==> src/rtl/ring_phase_dec_pkg.sv <==
// ring_pkg: state encoding and width helper shared by the ring phase decoder files.
package ring_pkg;
  localparam logic [1:0] ST_IDLE   = 2'd0;
  localparam logic [1:0] ST_TRACK  = 2'd1;
  localparam logic [1:0] ST_LOCKED = 2'd2;
  localparam logic [1:0] ST_FAULT  = 2'd3;
  typedef enum logic [1:0] {
    S_IDLE   = ST_IDLE,
    S_TRACK  = ST_TRACK,
    S_LOCKED = ST_LOCKED,
    S_FAULT  = ST_FAULT
  } state_t;
  function automatic int idx_w(input int n);
    return (n > 1) ? $clog2(n) : 1;
  endfunction
endpackage

==> src/rtl/ring_phase_dec_if.sv <==
// ring_phase_dec_if: ring sample inputs and decoded outputs; err_cnt exists only with RING_PHASE_DEC_ERR_CNT_EN.
interface ring_phase_dec_if import ring_pkg::*; #(
  parameter int N     = 4,
  parameter int REV_W = 8
);
  logic [N-1:0]          ring_in;
  logic                  en;
  logic                  clr;
  logic [idx_w(N)-1:0]   phase;
  logic                  phase_vld;
  logic                  locked;
  logic [REV_W-1:0]      rev_cnt;
  logic                  err;
`ifdef RING_PHASE_DEC_ERR_CNT_EN
  logic [7:0]            err_cnt;
`endif
  modport master (
    output ring_in, en, clr,
    input  phase, phase_vld, locked, rev_cnt, err
`ifdef RING_PHASE_DEC_ERR_CNT_EN
    , input err_cnt
`endif
  );
  modport slave (
    input  ring_in, en, clr,
    output phase, phase_vld, locked, rev_cnt, err
`ifdef RING_PHASE_DEC_ERR_CNT_EN
    , output err_cnt
`endif
  );
endinterface

==> src/rtl/ring_phase_dec_onehot_enc.sv <==
// onehot_enc: flags an exactly-one-bit-set ring sample and returns the set bit position.
module onehot_enc import ring_pkg::*; #(
  parameter int N = 4
) (
  input  logic [N-1:0]        ring_in,
  output logic                onehot,
  output logic [idx_w(N)-1:0] idx
);
  localparam int PW = idx_w(N);
  assign onehot = (ring_in != '0) && ((ring_in & (ring_in - N'(1))) == '0);
  always_comb begin
    idx = '0;
    for (int i = 0; i < N; i++) if (ring_in[i]) idx = PW'(i);
  end
endmodule

==> src/rtl/ring_phase_dec.sv <==
// ring_phase_dec: one-hot ring monitor producing phase, lock, revolution count and sticky error.
// Define RING_PHASE_DEC_ERR_CNT_EN to add the saturating LOCKED->FAULT counter err_cnt.
module ring_phase_dec import ring_pkg::*; #(
  parameter int N        = 4,
  parameter int LOCK_CNT = 4,
  parameter int REV_W    = 8
) (
  input  logic             clk,
  input  logic             rst,
  ring_phase_dec_if.slave  bus
);
  localparam int PW = idx_w(N);
  localparam int GW = idx_w(LOCK_CNT + 1);
  localparam logic [GW-1:0] LOCK_TGT = GW'(LOCK_CNT);
  state_t           state, state_n;
  logic [GW-1:0]    good, good_n;
  logic [PW-1:0]    idx, phase_q, next_idx;
  logic [REV_W-1:0] rev_q;
  logic             onehot, step_ok, sample, to_fault, rev_inc, vld_q, err_q;
  onehot_enc #(.N(N)) u_enc (.ring_in(bus.ring_in), .onehot(onehot), .idx(idx));
  assign sample   = bus.en && !bus.clr;
  assign next_idx = (phase_q == PW'(N - 1)) ? '0 : phase_q + 1'b1;
  assign step_ok  = onehot && (idx == next_idx);
  assign rev_inc  = sample && (state == S_LOCKED) && step_ok && (idx == '0);
  always_comb begin
    state_n  = state;
    good_n   = good;
    to_fault = 1'b0;
    if (sample) begin
      case (state)
        S_IDLE, S_FAULT: begin
          state_n = onehot ? S_TRACK : S_IDLE;
          good_n  = '0;
        end
        S_TRACK: begin
          good_n  = step_ok ? good + 1'b1 : '0;
          state_n = step_ok ? ((good_n == LOCK_TGT) ? S_LOCKED : S_TRACK)
                            : (onehot ? S_TRACK : S_IDLE);
        end
        S_LOCKED: begin
          state_n  = step_ok ? S_LOCKED : S_FAULT;
          to_fault = !step_ok;
        end
        default: state_n = S_IDLE;
      endcase
    end
  end
  always_ff @(posedge clk or posedge rst) begin
    if (rst) begin
      state   <= S_IDLE;
      good    <= '0;
      phase_q <= '0;
      vld_q   <= 1'b0;
      rev_q   <= '0;
      err_q   <= 1'b0;
    end else if (bus.clr) begin
      state <= S_IDLE;
      good  <= '0;
      vld_q <= 1'b0;
      rev_q <= '0;
      err_q <= 1'b0;
    end else if (bus.en) begin
      state <= state_n;
      good  <= good_n;
      vld_q <= onehot;
      if (onehot) phase_q <= idx;
      rev_q <= rev_q + REV_W'(rev_inc);
      err_q <= err_q | to_fault;
    end
  end
`ifdef RING_PHASE_DEC_ERR_CNT_EN
  logic [7:0] ecnt;
  always_ff @(posedge clk or posedge rst) begin
    if (rst) ecnt <= '0;
    else if (bus.clr) ecnt <= '0;
    else if (to_fault && ecnt != 8'hFF) ecnt <= ecnt + 1'b1;
  end
  assign bus.err_cnt = ecnt;
`endif
  assign bus.phase     = phase_q;
  assign bus.phase_vld = vld_q;
  assign bus.locked    = (state == S_LOCKED);
  assign bus.rev_cnt   = rev_q;
  assign bus.err       = err_q;
endmodule
==> src/flat_wrapper.sv <==
// flat-port wrapper written by rule: the top's interface ports become plain ports
module ring_phase_dec_flat import ring_pkg::*;
#(
  parameter int N        = 4,
  parameter int LOCK_CNT = 4,
  parameter int REV_W    = 8
)
  (clk, rst, bus_ring_in, bus_en, bus_clr, bus_phase, bus_phase_vld, bus_locked, bus_rev_cnt, bus_err);
  ring_phase_dec_if #(.N(N), .REV_W(REV_W)) bus_i ();
  input  logic clk;
  input  logic rst;
  input wire logic [$bits(bus_i.ring_in)-1:0] bus_ring_in;
  input wire logic [$bits(bus_i.en)-1:0] bus_en;
  input wire logic [$bits(bus_i.clr)-1:0] bus_clr;
  output wire logic [$bits(bus_i.phase)-1:0] bus_phase;
  output wire logic [$bits(bus_i.phase_vld)-1:0] bus_phase_vld;
  output wire logic [$bits(bus_i.locked)-1:0] bus_locked;
  output wire logic [$bits(bus_i.rev_cnt)-1:0] bus_rev_cnt;
  output wire logic [$bits(bus_i.err)-1:0] bus_err;
  assign bus_i.ring_in = bus_ring_in;
  assign bus_i.en = bus_en;
  assign bus_i.clr = bus_clr;
  assign bus_phase = bus_i.phase;
  assign bus_phase_vld = bus_i.phase_vld;
  assign bus_locked = bus_i.locked;
  assign bus_rev_cnt = bus_i.rev_cnt;
  assign bus_err = bus_i.err;
  ring_phase_dec #(.N(N), .LOCK_CNT(LOCK_CNT), .REV_W(REV_W)) u_core (.clk(clk), .rst(rst), .bus(bus_i));
endmodule
==> config.mk <==
export PLATFORM = asap7
export DESIGN_NAME = ring_phase_dec_flat
export DESIGN_NICKNAME = d
export VERILOG_FILES = /design/src/rtl/ring_phase_dec_pkg.sv /design/src/rtl/ring_phase_dec_if.sv /design/src/rtl/ring_phase_dec_onehot_enc.sv /design/src/rtl/ring_phase_dec.sv /design/src/flat_wrapper.sv
export SDC_FILE = /design/constraint.sdc
export NUM_CORES = 1
export LEC_CHECK = 0
export ABC_AREA = 1
export BUFFER_PORTS_ARGS = -buffer_cell BUFx3_ASAP7_75t_R
export CAP_MARGIN = 5
export CORE_ASPECT_RATIO = 2
export CORE_MARGIN = 1.2
export CORE_UTILIZATION = 55
export CORNER = TC
export DETAILED_ROUTE_END_ITERATION = 6
export PLACE_DENSITY_LB_ADDON = 0.25
export SETUP_SLACK_MARGIN = 20.0
export SLEW_MARGIN = 30
export SYNTH_ARGS = -nofsm -noshare
export SYNTH_HDL_FRONTEND = slang
export SYNTH_SLANG_ARGS = --single-unit
==> constraint.sdc <==
# times in ps, capacitances in fF
create_clock -name clk -period 410 [get_ports clk]
set_input_delay 20.5 -clock clk [delete_from_list [all_inputs] [get_ports clk]]
set_output_delay 20.5 -clock clk [all_outputs]
set_load 1 [all_outputs]
Yosys cells after proc, flatten, opt, wreduce, memory -nomap -nowiden

Cells that the tools add are included.

Output and inout bits: 13
Bits of input ports: 8
Word-level logic and storage cells: 63
Flip-flop bits (word level): 17

Mux-type cells: 25
Bitwise logic cells: 3
Reduce and logical (&&, ||, !) cells: 19
Add/sub/neg operators: 4
Equal/unequal tests: 6

Operators by type and width:

| operator            | count |
|---|---|
| $mux 2              | 8 |
| $mux 8              | 2 |
| $mux 3              | 4 |
| $mux 1              | 9 |
| $add 8x1->8         | 1 |
| $eq 2x2->1 const B  | 3 |
| $logic_and 1x1->1   | 6 |
| $pmux 2 s3          | 1 |
| $pmux 3 s2          | 1 |
| $reduce_and 3->1    | 2 |
| $and 4x4->4         | 1 |
| $logic_not 2->1     | 2 |
| $logic_not 4->1     | 1 |
| $reduce_bool 2->1   | 2 |
| $reduce_bool 4->1   | 1 |
| $sub 4x1->4 const B | 1 |
| $add 3x1->3 const B | 1 |
| $eq 3x3->1 const B  | 1 |
| $reduce_bool 3->1   | 1 |
| $add 2x1->2 const B | 1 |
| $eq 2x1->1 const B  | 1 |
| $eq 2x2->1          | 1 |
| $logic_not 1->1     | 2 |
| $reduce_and 2->1    | 1 |
| other kinds (3)     | 3 |

Longest topological paths before layout

Depth in word-level cells: 13
Mapped depth: 9
Mapped depth without buffers: 9

By module

A second synthesis with hierarchy kept.

Cell total of the unflattened synthesis: 124
Area total of the unflattened synthesis: 16.621 um2

Modules (own cells, without submodules):

| module         | instances | sequential area each (um2) | area an instance (um2) | cells an instance |
|---|---|---|---|---|
| ring_phase_dec | 1         | 6.444                      | 15.542                 | 113 |
| onehot_enc     | 1         | 0.000                      | 1.079                  | 11 |

Least setup slack after synthesis

No wires, ideal clock.

Path kind: register to register
Start point: reg u_core.phase_q[0] (netlist: u_core.bus.phase[0])
End point: reg u_core.rev_q[6] (netlist: u_core.bus.rev_cnt[6])
Required time: 388.8 ps
Arrival time: 232.4 ps
Path slack: 156.4 ps
Cell stages (with the launch flop): 8
Library setup time: 21.2 ps
Clock period less this slack: 253.6 ps
Cells stage by stage: DFFASRHQNx1 > XOR2x2 > XOR2x2 > NAND3x2 > NOR3x2 > NAND3x1 > OAI21x1 > NOR2x2

Longest elaborated chain between the ends: 9
Elaborated cells between the ends (all ways): 10
Those cells by class: add/sub: 2; eq/ne: 2; mux: 3; reduce/logical: 3

Ends and longest elaborated chain:

| what                                      | line                 | RTL |
|---|---|---|
| from (decl)                               | ring_phase_dec.sv:17 | `logic [PW-1:0] idx, phase_q, next_idx;` |
| from (signal assigned)                    | ring_phase_dec.sv:66 | `if (onehot) phase_q <= idx;` |
| $add 2x1->2 or $eq 2x2->1 (tied branches) | ring_phase_dec.sv:22 | `assign next_idx = (phase_q == PW'(N - 1)) ? '0 : phase_q + 1'b1;` |
| $mux 2 *                                  | ring_phase_dec.sv:22 |  |
| $eq 2x2->1 *                              | ring_phase_dec.sv:23 | `assign step_ok = onehot && (idx == next_idx);` |
| $logic_and 1x1->1 *                       | ring_phase_dec.sv:23 |  |
| $logic_and 1x1->1 * (2 in series)         | ring_phase_dec.sv:24 | `assign rev_inc = sample && (state == S_LOCKED) && step_ok && (idx == '0);` |
| $add 8x1->8 *                             | ring_phase_dec.sv:67 | `rev_q <= rev_q + REV_W'(rev_inc);` |
| $mux 8 *                                  | ring_phase_dec.sv:62 | `end else if (bus.en) begin` |
| $mux 8 *                                  | ring_phase_dec.sv:56 | `end else if (bus.clr) begin` |
| to (signal assigned)                      | ring_phase_dec.sv:67 |  |
| to (decl)                                 | ring_phase_dec.sv:18 | `logic [REV_W-1:0] rev_q;` |

Every way passes the cells marked *; elsewhere a longest branch is shown, timed or not. The select of a mux whose other input is x is not followed.
A chain may end at the register's enable or synchronous reset.

Worst setup path in the final report

Start point: reg u_core.state[1]
End point: reg u_core.rev_q[6] (netlist: u_core.bus.rev_cnt[6])

Longest elaborated chain between the ends: 7

Ends and longest elaborated chain:

| what                            | line                 | RTL |
|---|---|---|
| from (decl)                     | ring_phase_dec.sv:15 | `state_t state, state_n;` |
| from (signal assigned)          | ring_phase_dec.sv:63 | `state <= state_n;` |
| $eq 2x2->1                      | ring_phase_dec.sv:24 |  |
| $logic_and 1x1->1 (3 in series) | ring_phase_dec.sv:24 |  |
| $add 8x1->8                     | ring_phase_dec.sv:67 |  |
| $mux 8                          | ring_phase_dec.sv:62 |  |
| $mux 8                          | ring_phase_dec.sv:56 |  |

Every way passes these cells. The select of a mux whose other input is x is not followed.

==> key figures <==
STA
  • Total Neg Setup Slack: 0 ps
  • Tmin final: 273.6 ps
  • # setup viols final: 0
  • RSZ-0062 raised after global routing: false
  • Worst-Margin Slew: 143.9 ps
  • WHS: 4.214 ps
  • F_max: about 3700 MHz
  • Hold Fails Final Rpt: 0
  • Skew final: ~3.5 ps
  • Max-slew violations: 0
  • Final Cycle Share: 0.6672
  • Slew headroom: 0.5502

Detailed routing
  • Via count: between 1,000 and 1,500
  • Post-DRT Antenna Nets: 0
  • M2 WL: between 80 and 90 µm
  • Detailed Routing Iterations Pass 1: 2
  • M3 Wirelength: between 150 and 200 µm
  • DRT iter0 DRCs: 4
  • DRT Wirelength: 287 µm
  • Via density: just over 5
  • Drt wl/cell: ~1.3 µm
  • Routed wl M4: around 18 µm
  • # DRC: 0

Power and ir drop
  • Clock Power Share: 0.229
  • Pwr dens: approximately 5000 mW/mm²
  • VDD IR max: between 0.0015 and 0.002 V
  • Leakage Power: about 16 nW
  • Sw Share: 0.3934
  • Seq pwr share: 0.363
  • Comb power frac: 0.407
  • P_int: 65.97 µW
  • Net Switching: about 43 µW

Clock network
  • Reg clk slew, reported paths: a little under 30 ps
  • Number of buffers created by CTS: 3
  • CTS H-tree depth: 1
  • Post-cts sizing count: 0
  • Setup Buffers After CTS: 0
  • CTS Buffer Depth: 2
  • Clock sink count: 17
  • Cts hold-fix bufs: 1
  • Clock Tree Root: BUFx2
  • Worst-Skew Late Latency: 44 ps
  • CTS tree: built

Layout
  • Fin area: approximately 22 µm²
  • Synthesis-to-finish area growth: 24.28%
  • Nets@finish: around 170
  • Layout cell share with drive strength beyond 1: 0.3720
  • Antenna diodes: 0

Setup path
  • CP max stage delay: between 80 and 90 ps
  • Arr. time, crit path: around 300 ps
  • CP Capture Type: flop
  • CP max-delay cell: DFFASRHQNx1
  • Worst setup SP type: flop
  • Worst-case reg-to-reg path depth: 8
  • Reg-to-Reg Start: u_core.state[1]
  • Reg2reg end: u_core.bus.rev_cnt[6]
  • CP Max Fanout: 5
  • Setup CP Type: reg2reg
  • Start point of the critical path: u_core.state[1]
  • Crit path required time: around 440 ps
  • Crit-path cells: NOR2x2 > AND2x4 > AND3x4 > INVx2 > NOR3x2 > NAND3x1 > OAI21x1 > NOR2x2
  • Reg2reg setup slack: about 140 ps
  • Worst path most repeated cell: NOR2x2

Yosys
  • Gate Count Post-Synth: between 100 and 150
  • FF+latch count, synth: 17
  • Register area share after synthesis: 0.3650
  • Post-Syn Area per Cell: between 0.1 and 0.15 µm²
  • Synth Cell Area: approximately 18 µm²
  • Ys flop type: DFFASRHQNx1
  • Ys async rst share: 1.000
  • Post-synthesis cell type count: 31
  • Yosys warns: 1

Run
  • Number of max-cap violations: 0

GRT
  • Tot GR Track Use: 0.05749
  • Maximum number of pins on one net before global-route repair: 18
  • Vias in the first global route: roughly 1,200
  • Global-route wire length before repair: around 500 µm
  • Global route total overflow: 0

Place
  • GP Congestion: between 0.4 and 0.5
  • Final HPWL DP: roughly 250 µm
  • I/O Buffers: 20
  • Placed cell areas: around 22 µm²

Hold path
  • HP Class: in2async

Floorplanning
  • Die Span Y: about 10 µm
  • Row count: 29
  • Die area: 66.70 µm²
  • Core area: ~31 µm²
  • Initial core utilization: 0.5720
  • Die width: 6.406 µm
  • I/O pin count: 21

Status
  • Outcome: complete, no violations
[stage by stage]
stage | utilization | total power, mW | std cells | setup slack, ps
floorplan | - | 0.07651 | 141 | 156.4
finish | 0.7109 | 0.1088 | 222 | 136.4
global route | 0.7109 | 0.1127 | 222 | 127.6
CTS | 0.7109 | 0.1091 | 222 | 137.4
detailed placement | 0.6991 | 0.08497 | 217 | 137.3
global placement | 0.6991 | 0.08420 | 217 | 143.6
[worst max-delay path by stage]
| stage | cells after the start | to | slack (ps) |
|---|---|---|---|
| 3_5_place_dp | 9 | u_core.bus.rev_cnt[6] | 137 |
| 4_1_cts | 8 | u_core.bus.rev_cnt[6] | 137 |
| 5_1_grt | 8 | u_core.bus.rev_cnt[6] | 128 |
| 2_1_floorplan | 7 | u_core.bus.rev_cnt[6] | 156 |
| 3_3_place_gp | 9 | u_core.bus.rev_cnt[6] | 144 |
| 6_report | 8 | u_core.bus.rev_cnt[6] | 136 |
[synth_stat cells, types with 2 or more instances]
library cell  count  area [µm²]
XNOR2x2           2      0.3208
AO22x1            2      0.2624
AND3x1            6      0.5249
OR3x1             2      0.1750
AND2x2            4      0.3499
OA21x2            6      0.6124
DFFASRHQNx1      17       6.444
NAND3x2           2      0.5832
NOR2x1           11      0.9623
INVx1            23       1.006
OAI21x1           6      0.6998
INVx2             3      0.1750
AND2x4            3      0.4374
NOR3x2            2      0.5832
XOR2x2            5      0.8019
AOI21x1           4      0.4666
AO21x1            5      0.4374
NOR2x2            6      0.8748
NAND2x1           4      0.3499
[placed cells by master, fill, tap and decap left out, types with 2 or more instances in the layout]
cell	instances
INVx1	23
BUFx3	20
DFFASRHQNx1	17
TIEHIx1	17
NOR2x1	11
NOR2x2	6
OAI21x1	6
OA21x2	6
AND3x1	6
XOR2x2	5
AO21x1	5
BUFx2	5
AOI21x1	4
NAND2x1	4
AND2x2	4
INVx2	3
AND2x4	3
XNOR2x2	2
NAND3x2	2
NOR3x2	2
OR3x1	2
AO22x1	2
[worst max-delay path, delay by kind of cell (launching register included)]
kind,cells,cell delay (ps)
and+or+nand+nor,6,141
DFF,1,81
AOI/OAI and AO/OA,1,19
buffers and inverters,1,12
[sequential cells by signal (all words and copies together), names as in the netlist]
signal and cells:
u_core.bus.rev_cnt 8, u_core.good 3, u_core.bus.phase_vld 1, u_core.state 2, u_core.bus.phase 2, u_core.bus.err 1
[final cells by class]
| cell class | count | area, µm² |
|---|---|---|
| flip-flops and latches | 17 | 6.444 |
| inverters | 27 | 1.254 |
| fillers | 186 | 8.923 |
| clock buffers | 4 | 0.2916 |
| repair buffers | 21 | 1.823 |
| well taps | 58 | 1.691 |
| tie cells | 17 | 0.7436 |
| multi-input cells | 78 | 9.696 |
[kinds of logic (layout without fill, tap and decap cells)]
kind of cell           count (synthesis)  count (layout)  synth area share
AO/OA/AOI/OAI                         26              26            0.1635
flip-flops                            17              17            0.3650
buffers and inverters                 29              52           0.08340
XOR/XNOR                               8               8           0.07349
AND/OR/NAND/NOR                       44              44            0.3121
other                                  1              17          0.002477
[power groups by stage]
| stage | Combinational (mW) | Clock [mW] | Sequential, mW |
|---|---|---|---|
| global placement | 0.0438 | 0 | 0.0404 |
| finish | 0.0443 | 0.0249 | 0.0395 |
| global route | 0.0465 | 0.0263 | 0.0399 |
| floorplan | 0.0364 | 0 | 0.0401 |
| CTS | 0.0446 | 0.0249 | 0.0396 |
| detailed placement | 0.0443 | 0 | 0.0406 |
[per-layer routing]
layer,global-route usage,part of all wire
M6,0,0
M2,0.1002,0.30
M3,0.1344,0.59
M7,0,0
M5,0.02298,0.035
M4,0.01809,0.063
Note: power is estimated with default switching activity, not from simulation.
